$ cat src/rtl/read_burst_ctrl_if.sv
// read_burst_ctrl_if: user-control inputs, FIFO status and strobe/status outputs of the read-burst sequencer
interface read_burst_ctrl_if #(
    parameter int DATA_W = 4
);
    logic              rd_req;
    logic              burst_req;
    logic              abort;
    logic              fifo_empty;
    logic [DATA_W-1:0] fifo_head;
    logic              rd_single;
    logic              rd_burst;
    logic              busy;
    logic              done;
    logic              underrun;
    logic [DATA_W-1:0] remaining;

    modport master (
        output rd_req, burst_req, abort, fifo_empty, fifo_head,
        input  rd_single, rd_burst, busy, done, underrun, remaining
    );

    modport slave (
        input  rd_req, burst_req, abort, fifo_empty, fifo_head,
        output rd_single, rd_burst, busy, done, underrun, remaining
    );
endinterface

$ cat src/rtl/read_burst_ctrl.sv
// read_burst_ctrl: issues single FIFO read strobes or PERIOD-spaced bursts whose length is the FIFO head word
module read_burst_ctrl #(
    parameter int DATA_W          = 4,
    parameter int PERIOD          = 100_000_000,
    parameter bit FIRST_IMMEDIATE = 1'b0
) (
    input logic              clk,
    input logic              rst_n,
    read_burst_ctrl_if.slave bus
);
    localparam int CNT_W = $clog2(PERIOD);
    localparam logic [CNT_W-1:0] LAST  = CNT_W'(PERIOD - 1);
    localparam logic [CNT_W-1:0] START = FIRST_IMMEDIATE ? LAST : '0;

    typedef enum logic {IDLE, RUN} state_t;

    state_t            state_q, state_d;
    logic [CNT_W-1:0]  cnt_q, cnt_d;
    logic [DATA_W-1:0] rem_q, rem_d;
    logic              single_q, single_d;
    logic              burst_q, burst_d;
    logic              done_q, done_d;
    logic              under_q, under_d;
    logic              loadable;

    // A burst can (re)start only from a non-empty FIFO holding a non-zero count.
    assign loadable = bus.burst_req & ~bus.fifo_empty & (bus.fifo_head != '0);

    // State, counters and every output are held in flops; reset clears them without a done pulse.
    always_ff @(posedge clk or negedge rst_n) begin
        if (!rst_n) begin
            state_q  <= IDLE;
            cnt_q    <= '0;
            rem_q    <= '0;
            single_q <= 1'b0;
            burst_q  <= 1'b0;
            done_q   <= 1'b0;
            under_q  <= 1'b0;
        end else begin
            state_q  <= state_d;
            cnt_q    <= cnt_d;
            rem_q    <= rem_d;
            single_q <= single_d;
            burst_q  <= burst_d;
            done_q   <= done_d;
            under_q  <= under_d;
        end
    end

    // Next state and next output values; in RUN abort beats retrigger, which beats the period tick.
    always_comb begin
        state_d  = state_q;
        cnt_d    = cnt_q;
        rem_d    = rem_q;
        single_d = 1'b0;
        burst_d  = 1'b0;
        done_d   = 1'b0;
        under_d  = 1'b0;
        case (state_q)
            IDLE: begin
                if (loadable) begin
                    state_d = RUN;
                    rem_d   = bus.fifo_head;
                    cnt_d   = START;
                end else if (bus.burst_req) begin
                    done_d = ~bus.fifo_empty;
                end else begin
                    single_d = bus.rd_req & ~bus.fifo_empty;
                end
            end
            RUN: begin
                if (bus.abort) begin
                    state_d = IDLE;
                    rem_d   = '0;
                    cnt_d   = '0;
                    done_d  = 1'b1;
                end else if (loadable) begin
                    rem_d = bus.fifo_head;
                    cnt_d = START;
                end else if (bus.burst_req) begin
                    state_d = IDLE;
                    rem_d   = '0;
                    cnt_d   = '0;
                    done_d  = 1'b1;
                end else if (cnt_q == LAST) begin
                    cnt_d = '0;
                    if (bus.fifo_empty) begin
                        state_d = IDLE;
                        rem_d   = '0;
                        done_d  = 1'b1;
                        under_d = 1'b1;
                    end else begin
                        burst_d = 1'b1;
                        rem_d   = rem_q - DATA_W'(1);
                        done_d  = (rem_q == DATA_W'(1));
                        state_d = (rem_q == DATA_W'(1)) ? IDLE : RUN;
                    end
                end else begin
                    cnt_d = cnt_q + CNT_W'(1);
                end
            end
            default: state_d = IDLE;
        endcase
    end

    assign bus.rd_single = single_q;
    assign bus.rd_burst  = burst_q;
    assign bus.busy      = (state_q == RUN);
    assign bus.done      = done_q;
    assign bus.underrun  = under_q;
    assign bus.remaining = rem_q;
endmodule

$ cat src/flat_wrapper.sv
// flat-port wrapper written by rule: the top's interface ports become plain ports
module read_burst_ctrl_flat 
#(
    parameter int DATA_W          = 4,
    parameter int PERIOD          = 100_000_000,
    parameter bit FIRST_IMMEDIATE = 1'b0
)
  (clk, rst_n, bus_rd_req, bus_burst_req, bus_abort, bus_fifo_empty, bus_fifo_head, bus_rd_single, bus_rd_burst, bus_busy, bus_done, bus_underrun, bus_remaining);
  read_burst_ctrl_if #(.DATA_W(DATA_W)) bus_i ();
  input logic clk;
  input logic rst_n;
  input wire logic [$bits(bus_i.rd_req)-1:0] bus_rd_req;
  input wire logic [$bits(bus_i.burst_req)-1:0] bus_burst_req;
  input wire logic [$bits(bus_i.abort)-1:0] bus_abort;
  input wire logic [$bits(bus_i.fifo_empty)-1:0] bus_fifo_empty;
  input wire logic [$bits(bus_i.fifo_head)-1:0] bus_fifo_head;
  output wire logic [$bits(bus_i.rd_single)-1:0] bus_rd_single;
  output wire logic [$bits(bus_i.rd_burst)-1:0] bus_rd_burst;
  output wire logic [$bits(bus_i.busy)-1:0] bus_busy;
  output wire logic [$bits(bus_i.done)-1:0] bus_done;
  output wire logic [$bits(bus_i.underrun)-1:0] bus_underrun;
  output wire logic [$bits(bus_i.remaining)-1:0] bus_remaining;
  assign bus_i.rd_req = bus_rd_req;
  assign bus_i.burst_req = bus_burst_req;
  assign bus_i.abort = bus_abort;
  assign bus_i.fifo_empty = bus_fifo_empty;
  assign bus_i.fifo_head = bus_fifo_head;
  assign bus_rd_single = bus_i.rd_single;
  assign bus_rd_burst = bus_i.rd_burst;
  assign bus_busy = bus_i.busy;
  assign bus_done = bus_i.done;
  assign bus_underrun = bus_i.underrun;
  assign bus_remaining = bus_i.remaining;
  read_burst_ctrl #(.DATA_W(DATA_W), .PERIOD(PERIOD), .FIRST_IMMEDIATE(FIRST_IMMEDIATE)) u_core (.clk(clk), .rst_n(rst_n), .bus(bus_i));
endmodule
$ cat config.mk
export PLATFORM = asap7
export DESIGN_NAME = read_burst_ctrl_flat
export DESIGN_NICKNAME = d
export VERILOG_FILES = /design/src/rtl/read_burst_ctrl_if.sv /design/src/rtl/read_burst_ctrl.sv /design/src/flat_wrapper.sv
export SDC_FILE = /design/constraint.sdc
export NUM_CORES = 1
export LEC_CHECK = 0
export BUFFER_PORTS_ARGS = -buffer_cell BUFx2_ASAP7_75t_R
export CAP_MARGIN = 0
export CORE_MARGIN = 0.5
export CORE_UTILIZATION = 60
export CORNER = BC
export DETAILED_ROUTE_END_ITERATION = 7
export PLACE_DENSITY = 0.81
export SLEW_MARGIN = 20
export SYNTH_ARGS = -nofsm -noshare
export SYNTH_HDL_FRONTEND = slang
export SYNTH_SLANG_ARGS = --single-unit
$ cat constraint.sdc
# times in ps, capacitances in fF
create_clock -name clk -period 290 [get_ports clk]
set_input_delay 43.5 -clock clk [delete_from_list [all_inputs] [get_ports clk]]
set_output_delay 43.5 -clock clk [all_outputs]
set_load 3 [all_outputs]
==> results.toml, run 1 <==
[sta]
max_clock_freq_mhz = 4220
hold_viol_final = 0
finalCriticalPeriod_ps = 237
worst_pin_slew_ps = 115
drv_slew = 0
clock_skew_ps = 3.23
slew_headroom_pct = 64.0
fin_tns_setup_ps = 0
rsz0062_at_grt = "false"
fin_crit_sh_pct = 81.7
finalSetupViolations = 0

[grt]
grtUsageTotal_pct = 10.7
grt_pass1_wl_um = 912
grt_pass1_vias = 2048
grt_start_max_net_pins = 37
grt_overflow_total = 0
grt_use_m3_pct = 20.3
grt-busiest-layer = "M2"
grtUsagem4_pct = 3.33
grt_use_m2_pct = 26.3

[synth]
ys_seq_area_share_pct = 43.2
postSynthCellCount = 220
ys_top_cells_by_area = "DFFASRHQNx1 43%, INVx1 4.8%, AO21x1 4.2%, AND3x1 3.6%, XNOR2x2 3.6%"
ys_async_sr_fraction_pct = 100
avgSynthCellArea_um2 = 0.144
syn_area_um2 = 31.6
synthFlopType = "DFFASRHQNx1"
synthDistinctLibCells = 32
synth_top_area_share_pct = 43.2
yosys.area.top_type = "DFFASRHQNx1"
synth-seq-cells = 36
synth_warnings = 1

[die]
start_util_pct = 62.7
core_area_um2 = 50.4
die_h_um = 8.26
die_w_um = 8.26
fp.dieArea_um2 = 68.2
rows = 26
io_pins = 19

[min_path]
hold_end = "u_core.bus.rd_single"
holdCritPathClass = "primary input to flip-flop"
hold_path_depth = 2
hp-start = "bus_rd_req"

[clock_tree]
cts_root_buffer = "BUFx2"
ctsHoldBuffers = 0
cts.sinks = 36
cts_resized = 0
cts_max_path_buffers = 2
cts_tree = "built"
clk_latency_ps = 38
htreeDepth = 2
cts.clk_slew.worst_paths_ps = 24
numCtsBuffers = 5
cts_setup_buffers = 0

[power_and_ir_drop]
max-vdd-ir-drop_uv = 3920
leakagePower_nw = 15.9
p_per_area_mw_per_mm2 = 13300

[drt]
dr_wl_m3_um = 260
vias_per_cell = 6.66
drt_iter0_drc = 28
dr_wl_m4_um = 55
drt_pass1_iterations = 3
routedLengthm2_um = 198
vias = 2179
ant_nets = 0
wirelength_um = 527
wl_per_cell_um = 1.61
drc_errors = 0

[placed_design]
numPortBuffers = 18
place_inst = 319
globalplace.congestion = 0.540
dp_hpwl_um = 397

[final_layout]
fillers = 268
diodes = 0
syn2layout_area_growth_pct = 15.1
layout-drive-gt1-share_pct = 24.4
final_cell_mix = "36 x DFFASRHQNx1, 36 x TIEHIx1, 35 x INVx1"
final_net_count = 284
final_cells = 327

[outcome]
status = "complete, no violations"

[worst_setup_path]
crit_type = "flip-flop to flip-flop"
crit_fanout = 17
worstPathRequired_ps = 325
startpoint_type = "flip-flop"
r2r_slack_ps = 53
r2r_end = "u_core.cnt_q[20]"
reg2regPathDepth = 5
worstSetupStartpoint = "u_core.cnt_q[13]"
rr_startpoint = "u_core.cnt_q[13]"
endpoint_kind = "flip-flop"
arrival_ps = 272

[flow_run]
maxCapViolations = 0
## how the worst max path moves through the flow
stage                  endpoint  slack, ps  cells past startpoint
2_1_floorplan   u_core.cnt_q[6]         79                      6
3_3_place_gp   u_core.cnt_q[16]         61                      5
3_5_place_dp   u_core.cnt_q[16]         57                      5
4_1_cts        u_core.cnt_q[20]         54                      5
5_1_grt        u_core.cnt_q[16]         48                      5
6_report       u_core.cnt_q[20]         53                      5
## flip-flops by register name, summed over array words and instances, names as in the netlist
name / count
u_core.cnt_q: 27
u_core.bus.done: 1
u_core.bus.busy: 1
u_core.bus.remaining: 4
u_core.bus.rd_single: 1
u_core.bus.rd_burst: 1
u_core.bus.underrun: 1
## area by class of cell
type | instances | area [um^2] | share of cell area [%]
Sequential cell | 36 | 13.6 | 37.5
Clock buffer | 8 | 1.01 | 2.77
Timing Repair Buffer | 18 | 1.31 | 3.61
Inverter | 35 | 1.53 | 4.21
Tie cell | 36 | 1.57 | 4.33
Tap cell | 52 | 1.52 | 4.17
Multi-Input combinational cell | 142 | 15.8 | 43.4
## metal layers
metal | part of all wire, % | vias up
M7 | 0 | -
M6 | 0 | 0
M5 | 2.3 | 0
M4 | 10 | 25
M3 | 49 | 135
M2 | 38 | 1179
M1 | - | 840
## where the power goes
group	switching, mW	internal, mW
sequential	0.0245	0.139
clock	0.0608	0.0850
combinational	0.103	0.0696
total	0.188	0.294
## worst max-delay path: stages, from the launching register on
cell	delay (ps)
DFFASRHQNx1	57
OR4x1	39
OR4x2	41
OA31x2	33
OR2x6	30
OA211x2	30
## through the flow
stage          hold WS, ps  area [um^2]  util (%)  power, mW  setup WS [ps]
5_1_grt               9.85         36.4      72.1      0.501           47.7
4_1_cts               12.7         36.4      72.1      0.483           54.0
2_1_floorplan         26.6         33.1         -      0.314           78.9
3_3_place_gp          46.2         35.4      70.1      0.338           60.6
3_5_place_dp          46.2         35.4      70.1      0.339           57.2
6_report              12.9         36.4      72.1      0.482           53.1
## cell families after synthesis
family	synth area share, %
AND/OR/NAND/NOR	28.1
AO/OA/AOI/OAI	18.3
buffers and inverters	6.74
XOR/XNOR	3.55
other	0.138
flip-flops	43.2
## synthesized netlist by cell type, drive strengths merged, types with 3 or more instances
| cell type | count |
|---|---|
| AO21 | 15 |
| INV | 35 |
| AO32 | 5 |
| OA211 | 6 |
| OR5 | 5 |
| AND3 | 13 |
| AND4 | 3 |
| OAI21 | 6 |
| XNOR2 | 7 |
| OA21 | 6 |
| OR2 | 5 |
| OR4 | 11 |
| DFFASRHQN | 36 |
| NOR3 | 5 |
| OA31 | 3 |
| NAND2 | 10 |
| NOR2 | 12 |
| OR3 | 11 |
| AND2 | 10 |
| BUF | 6 |
Note: power is estimated with default switching activity, not from simulation.
==> run 2, diff against run 1 <==
Settings changed: ABC_AREA set to 1, CORE_UTILIZATION 60 to 56, PLACE_DENSITY 0.81 to 0.79.
Clock period 290 ps to 210 ps, I/O delays scaled along.
==> results.toml, run 2 <==
[outcome]
status = "complete, no violations"

[clock_tree]
numCtsBuffers = 5
cts_max_path_buffers = 2
cts_root_buffer = "BUFx2"
clk_latency_ps = 39
htreeDepth = 2
cts.sinks = 36
cts_resized = 0
cts_tree = "built"
cts.clk_slew.worst_paths_ps = 24

[worst_setup_path]
critPathMaxStageDelay_ps = 52
crit_type = "flip-flop to flip-flop"
startpoint_type = "flip-flop"
critical_path_buf_inv_count = 1
r2r_slack_ps = 12
critPathSlowestCell = "DFFASRHQNx1"
worstPathRequired_ps = 236
crit_fanout = 6
arrival_ps = 224
endpoint_kind = "flip-flop"
critPathTopFamily = "simple AND/OR/NAND/NOR gates"
cp_cell_sequence = "NOR2x1, AND2x2, NAND2x2, NOR2x1, AOI21x1, BUFx3, OAI21x1, NAND2x2"

[power_and_ir_drop]
max-vdd-ir-drop_uv = 5290
p_per_area_mw_per_mm2 = 15700
leakagePower_nw = 25.0

[final_layout]
layout-drive-gt1-share_pct = 30.1
seq_area_um2 = 13.6
post-route-util_pct = 65.5
top_register = "u_core.cnt_q"
final_net_count = 404
fillers = 436
final_common_cell = "NOR2x1"
largest_register_ffs = 27
final_cell_mix = "59 x NOR2x1, 48 x NAND2x1, 36 x DFFASRHQNx1, 36 x TIEHIx1, 31 x INVx1"
diodes = 0
syn2layout_area_growth_pct = 14.9
multi_input_area_um2 = 25.8

[synth]
syn_area_um2 = 42.6
postSynthCellCount = 321
ys_seq_area_share_pct = 32.1
avgSynthCellArea_um2 = 0.133
synth_warnings = 1
synth_top_area_share_pct = 32.1
synthDistinctLibCells = 28
yosys.area.top_type = "DFFASRHQNx1"
yosysMostFrequentCell = "NOR2x1"
synthFlopType = "DFFASRHQNx1"
synth.top_cells.by_count = "59 x NOR2x1, 48 x NAND2x1, 36 x DFFASRHQNx1"
synth-seq-cells = 36
ys_async_sr_fraction_pct = 100
ys_top_cells_by_area = "DFFASRHQNx1 32%, NOR2x1 12%, NAND2x1 9.9%, OAI21x1 7.9%, XOR2x2 4.1%"

[placed_design]
numPortBuffers = 18
globalplace.congestion = 0.589
dp_hpwl_um = 591

[sta]
finalSetupViolations = 0
max_clock_freq_mhz = 5050
slew_headroom_pct = 63.0
worst_pin_slew_ps = 119
hold_viol_final = 0
fin_crit_sh_pct = 94.3
finalCriticalPeriod_ps = 198
rsz0062_at_grt = "false"
clock_skew_ps = 4.00
fin_tns_setup_ps = 0
drv_slew = 0

[min_path]
holdCritPathClass = "primary input to flip-flop"

[die]
die_w_um = 9.72
rows = 32
io_pins = 19
core_area_um2 = 74.6
fp.dieArea_um2 = 94.4
die_h_um = 9.72
start_util_pct = 57.0

[drt]
dr_wl_m4_um = 62
ant_nets = 0
routedLengthm2_um = 276
drc_errors = 0
wl_per_cell_um = 1.59
wirelength_um = 728
drt_pass1_iterations = 3
drt_iter0_drc = 13
vias = 2782
dr_wl_m3_um = 371
vias_per_cell = 6.06

[grt]
grt_overflow_total = 0
grt_pass1_vias = 2728
grtUsageTotal_pct = 10.3
grt_pass1_wl_um = 1250
grt_start_max_net_pins = 37

[flow_run]
maxCapViolations = 0
## run 2: cell count changes after synthesis, moves of 8 or more
cell     before  now
AND3x1       13    4
AO21x1       15    2
AOI21x1       0   11
NAND2x1      10   48
NAND2x2       0   12
NOR2x1       11   59
OAI21x1       6   29
OR3x1        11    1
OR4x1        10    2
XOR2x2        0   11
## run 2: final timing paths
kind / start / endpoint / depth (start not counted)
min in group asynchronous: rst_n / u_core.cnt_q[20] / 1
worst max-delay path: u_core.cnt_q[3] / u_core.bus.remaining[1] / 8
worst min register to register: u_core.cnt_q[3] / u_core.cnt_q[3] / 1
max in group asynchronous: rst_n / u_core.bus.remaining[2] / 1
worst min-delay path: bus_fifo_empty / u_core.bus.underrun / 2
worst max register to register: u_core.cnt_q[3] / u_core.bus.remaining[1] / 8
## run 2: metal layers
metal	up-vias	part of all wire (%)	GRT usage (%)
M7	-	0	0
M4	26	8.5	2.33
M3	128	51	20.6
M5	0	2.5	2.86
M6	0	0	0
M1	1103	-	-
M2	1525	38	24.6
## run 2: final cells by class
type / count / share of cell area (%)
multi-input cells: 234 / 52.8
flip-flops and latches: 36 / 27.9
clock buffers: 8 / 1.40
inverters: 38 / 3.61
tie cells: 36 / 3.22
repair buffers: 43 / 7.24
well taps: 64 / 3.82
## run 2: where the power goes
part / internal, mW / leakage [nW] / switching (mW)
sequential: 0.191 / 3.66 / 0.0269
combinational: 0.141 / 20.9 / 0.259
clock: 0.0654 / 0.457 / 0.0836
## run 2: worst register-to-register path, delay by kind of cell, from the launching register on
| family | cells | stage delay, ps |
|---|---|---|
| DFF | 1 | 52 |
| and+or+nand+nor | 5 | 77 |
| buffers and inverters | 1 | 23 |
| AOI/OAI and AO/OA | 2 | 32 |
## run 2: logic make-up (layout without fill, tap and decap cells)
logic type / after synthesis / after routing / share of synthesized area (%)
simple gates: 165 / 165 / 39.8
compound gates: 56 / 56 / 16.0
buf+inv: 50 / 89 / 7.13
flops: 36 / 36 / 32.1
xor+xnor: 13 / 13 / 4.90
other cells: 1 / 36 / 0.103
## run 2: timing repair
item	CTS	global route
setup endpoints to repair	0	2
setup buffers	0	1
hold endpoints to repair	1	0
hold buffers	1	0
## run 2: metrics by stage
step / power [mW] / setup WS (ps) / instance area, um^2 / std cells / hold slack (ps)
2_1_floorplan: 0.557 / 18.1 / 44.1 / 356 / 14.6
3_3_place_gp: 0.619 / 15.4 / 48.1 / 449 / 42.4
3_5_place_dp: 0.622 / 11.3 / 48.1 / 449 / 42.7
4_1_cts: 0.769 / 9.60 / 48.8 / 458 / 6.69
5_1_grt: 0.797 / 4.37 / 48.9 / 459 / 5.47
6_report: 0.767 / 11.9 / 48.9 / 459 / 7.23
==> run 3, diff against run 2 <==
Settings changed: CELL_PAD_IN_SITES_DETAIL_PLACEMENT set to 0, CELL_PAD_IN_SITES_GLOBAL_PLACEMENT set to 1, CORE_UTILIZATION 56 to 45, PLACE_DENSITY 0.79 to unset, PLACE_DENSITY_LB_ADDON set to 0.1.
==> results.toml, run 3 (synthesis results as in run 2) <==
[placed_design]
globalplace.congestion = 0.571
numPortBuffers = 18
dp_hpwl_um = 605

[worst_setup_path]
critPathMaxStageDelay_ps = 57
critical_path_buf_inv_count = 1
endpoint_kind = "flip-flop"
crit_fanout = 6
crit_top_cell = "NAND2x2"
critPathSlowestCell = "DFFASRHQNx1"
cp_cell_sequence = "NOR2x2, AND2x2, NAND2x2, NOR2x1, AOI21x1, BUFx3, OAI21x1, NAND2x2"
worstPathRequired_ps = 237
critPathTopFamily = "simple AND/OR/NAND/NOR gates"
arrival_ps = 228
crit_type = "flip-flop to flip-flop"
startpoint_type = "flip-flop"

[grt]
grt_pass1_wl_um = 1260
grt_pass1_vias = 2598
grtUsageTotal_pct = 8.96
grt_overflow_total = 0
grt_start_max_net_pins = 37

[die]
die_w_um = 10.7
rows = 35
fp.dieArea_um2 = 115
io_pins = 19
core_area_um2 = 91.3
start_util_pct = 46.6
die_h_um = 10.7

[final_layout]
layout-drive-gt1-share_pct = 29.6
fillers = 539
final_cell_mix = "59 x NOR2x1, 48 x NAND2x1, 36 x DFFASRHQNx1, 36 x TIEHIx1, 31 x INVx1"
multi_input_area_um2 = 25.8
post-route-util_pct = 53.6
diodes = 0
syn2layout_area_growth_pct = 15.1
final_common_cell = "NOR2x1"
largest_register_ffs = 27
final_net_count = 401
top_register = "u_core.cnt_q"
seq_area_um2 = 13.6

[outcome]
status = "complete, no violations"

[drt]
wl_per_cell_um = 1.68
drt_iter0_drc = 34
ant_nets = 0
vias = 2774
wirelength_um = 777
vias_per_cell = 6.00
drc_errors = 0
drt_pass1_iterations = 4

[sta]
max_clock_freq_mhz = 4960
fin_tns_setup_ps = 0
rsz0062_at_grt = "false"
whs_ps = 5.60
slew_headroom_pct = 62.2
worst_pin_slew_ps = 121
drv_slew = 0
clock_skew_ps = 3.67
finalSetupViolations = 0
hold_viol_final = 0
finalCriticalPeriod_ps = 202
fin_crit_sh_pct = 96.0

[power_and_ir_drop]
p_per_area_mw_per_mm2 = 16000
power_mw = 0.785
max-vdd-ir-drop_uv = 7010
intPower_mw = 0.406
switching_share_pct = 48.3
switchingPower_mw = 0.379
p_clk_share_pct = 21.8
seqPwrFrac_pct = 27.8
comb_power_share_pct = 50.4
leakagePower_nw = 24.9

[clock_tree]
cts_setup_buffers = 0
cts.sinks = 36
htreeDepth = 2
cts_max_path_buffers = 2
cts_resized = 0
cts.clk_slew.worst_paths_ps = 27
clk_latency_ps = 39
cts_root_buffer = "BUFx2"
cts_tree = "built"
numCtsBuffers = 5

[min_path]
holdCritPathClass = "primary input to flip-flop"

[flow_run]
maxCapViolations = 0
==> run 3: cell count changes in the layout (fill, tap and decap cells not counted), sizes merged <==
cell	delta
BUF	-4
INV	+1
==> run 3: worst paths after layout <==
path	slack, ps	cells past startpoint	to	start
worst min register to register	44	1	u_core.cnt_q[3]	u_core.cnt_q[3]
max in group asynchronous	174	1	u_core.cnt_q[24]	rst_n
worst max-delay path	8	8	u_core.bus.remaining[2]	u_core.cnt_q[1]
worst max register to register	8	8	u_core.bus.remaining[2]	u_core.cnt_q[1]
min in group asynchronous	9	1	u_core.cnt_q[3]	rst_n
worst min-delay path	6	2	u_core.bus.underrun	bus_fifo_empty
==> run 3: layout make-up <==
cell class,instances,area share [%]
Sequential cell,36,27.9
Inverter,38,3.60
Multi-Input combinational cell,234,52.7
Timing Repair Buffer,40,6.82
Tap cell,70,4.17
Clock inverter,1,0.149
Clock buffer,7,1.46
Tie cell,36,3.21
==> run 3: stage by stage <==
step	instances	worst slack (ps)	area, um^2
finish	462	8.33	49.0
detailed placement	453	14.5	48.1
CTS	462	9.02	49.0
global route	462	0.317	49.0
floorplan	356	18.1	44.1
global placement	453	15.7	48.1
==> run 3: power groups by stage <==
stage	registers [mW]	logic, mW	clock network (mW)
2_1_floorplan	0.228	0.329	0
3_3_place_gp	0.224	0.396	0
3_5_place_dp	0.224	0.397	0
4_1_cts	0.219	0.398	0.176
5_1_grt	0.220	0.414	0.182
6_report	0.219	0.396	0.171
==> run 3: what timing repair did <==
item	4_1_cts	5_1_grt
endpoints found under the hold margin	1	0
setup endpoints to repair	0	0
hold buffers	1	0
==> run 3: metal layers <==
metal	vias to the layer above	GRT usage, %	routed length (um)
M4	16	1.48	53
M5	0	1.83	11
M7	-	0	0
M1	1097	-	-
M6	0	0	0
M3	110	17.3	370
M2	1551	23.3	343
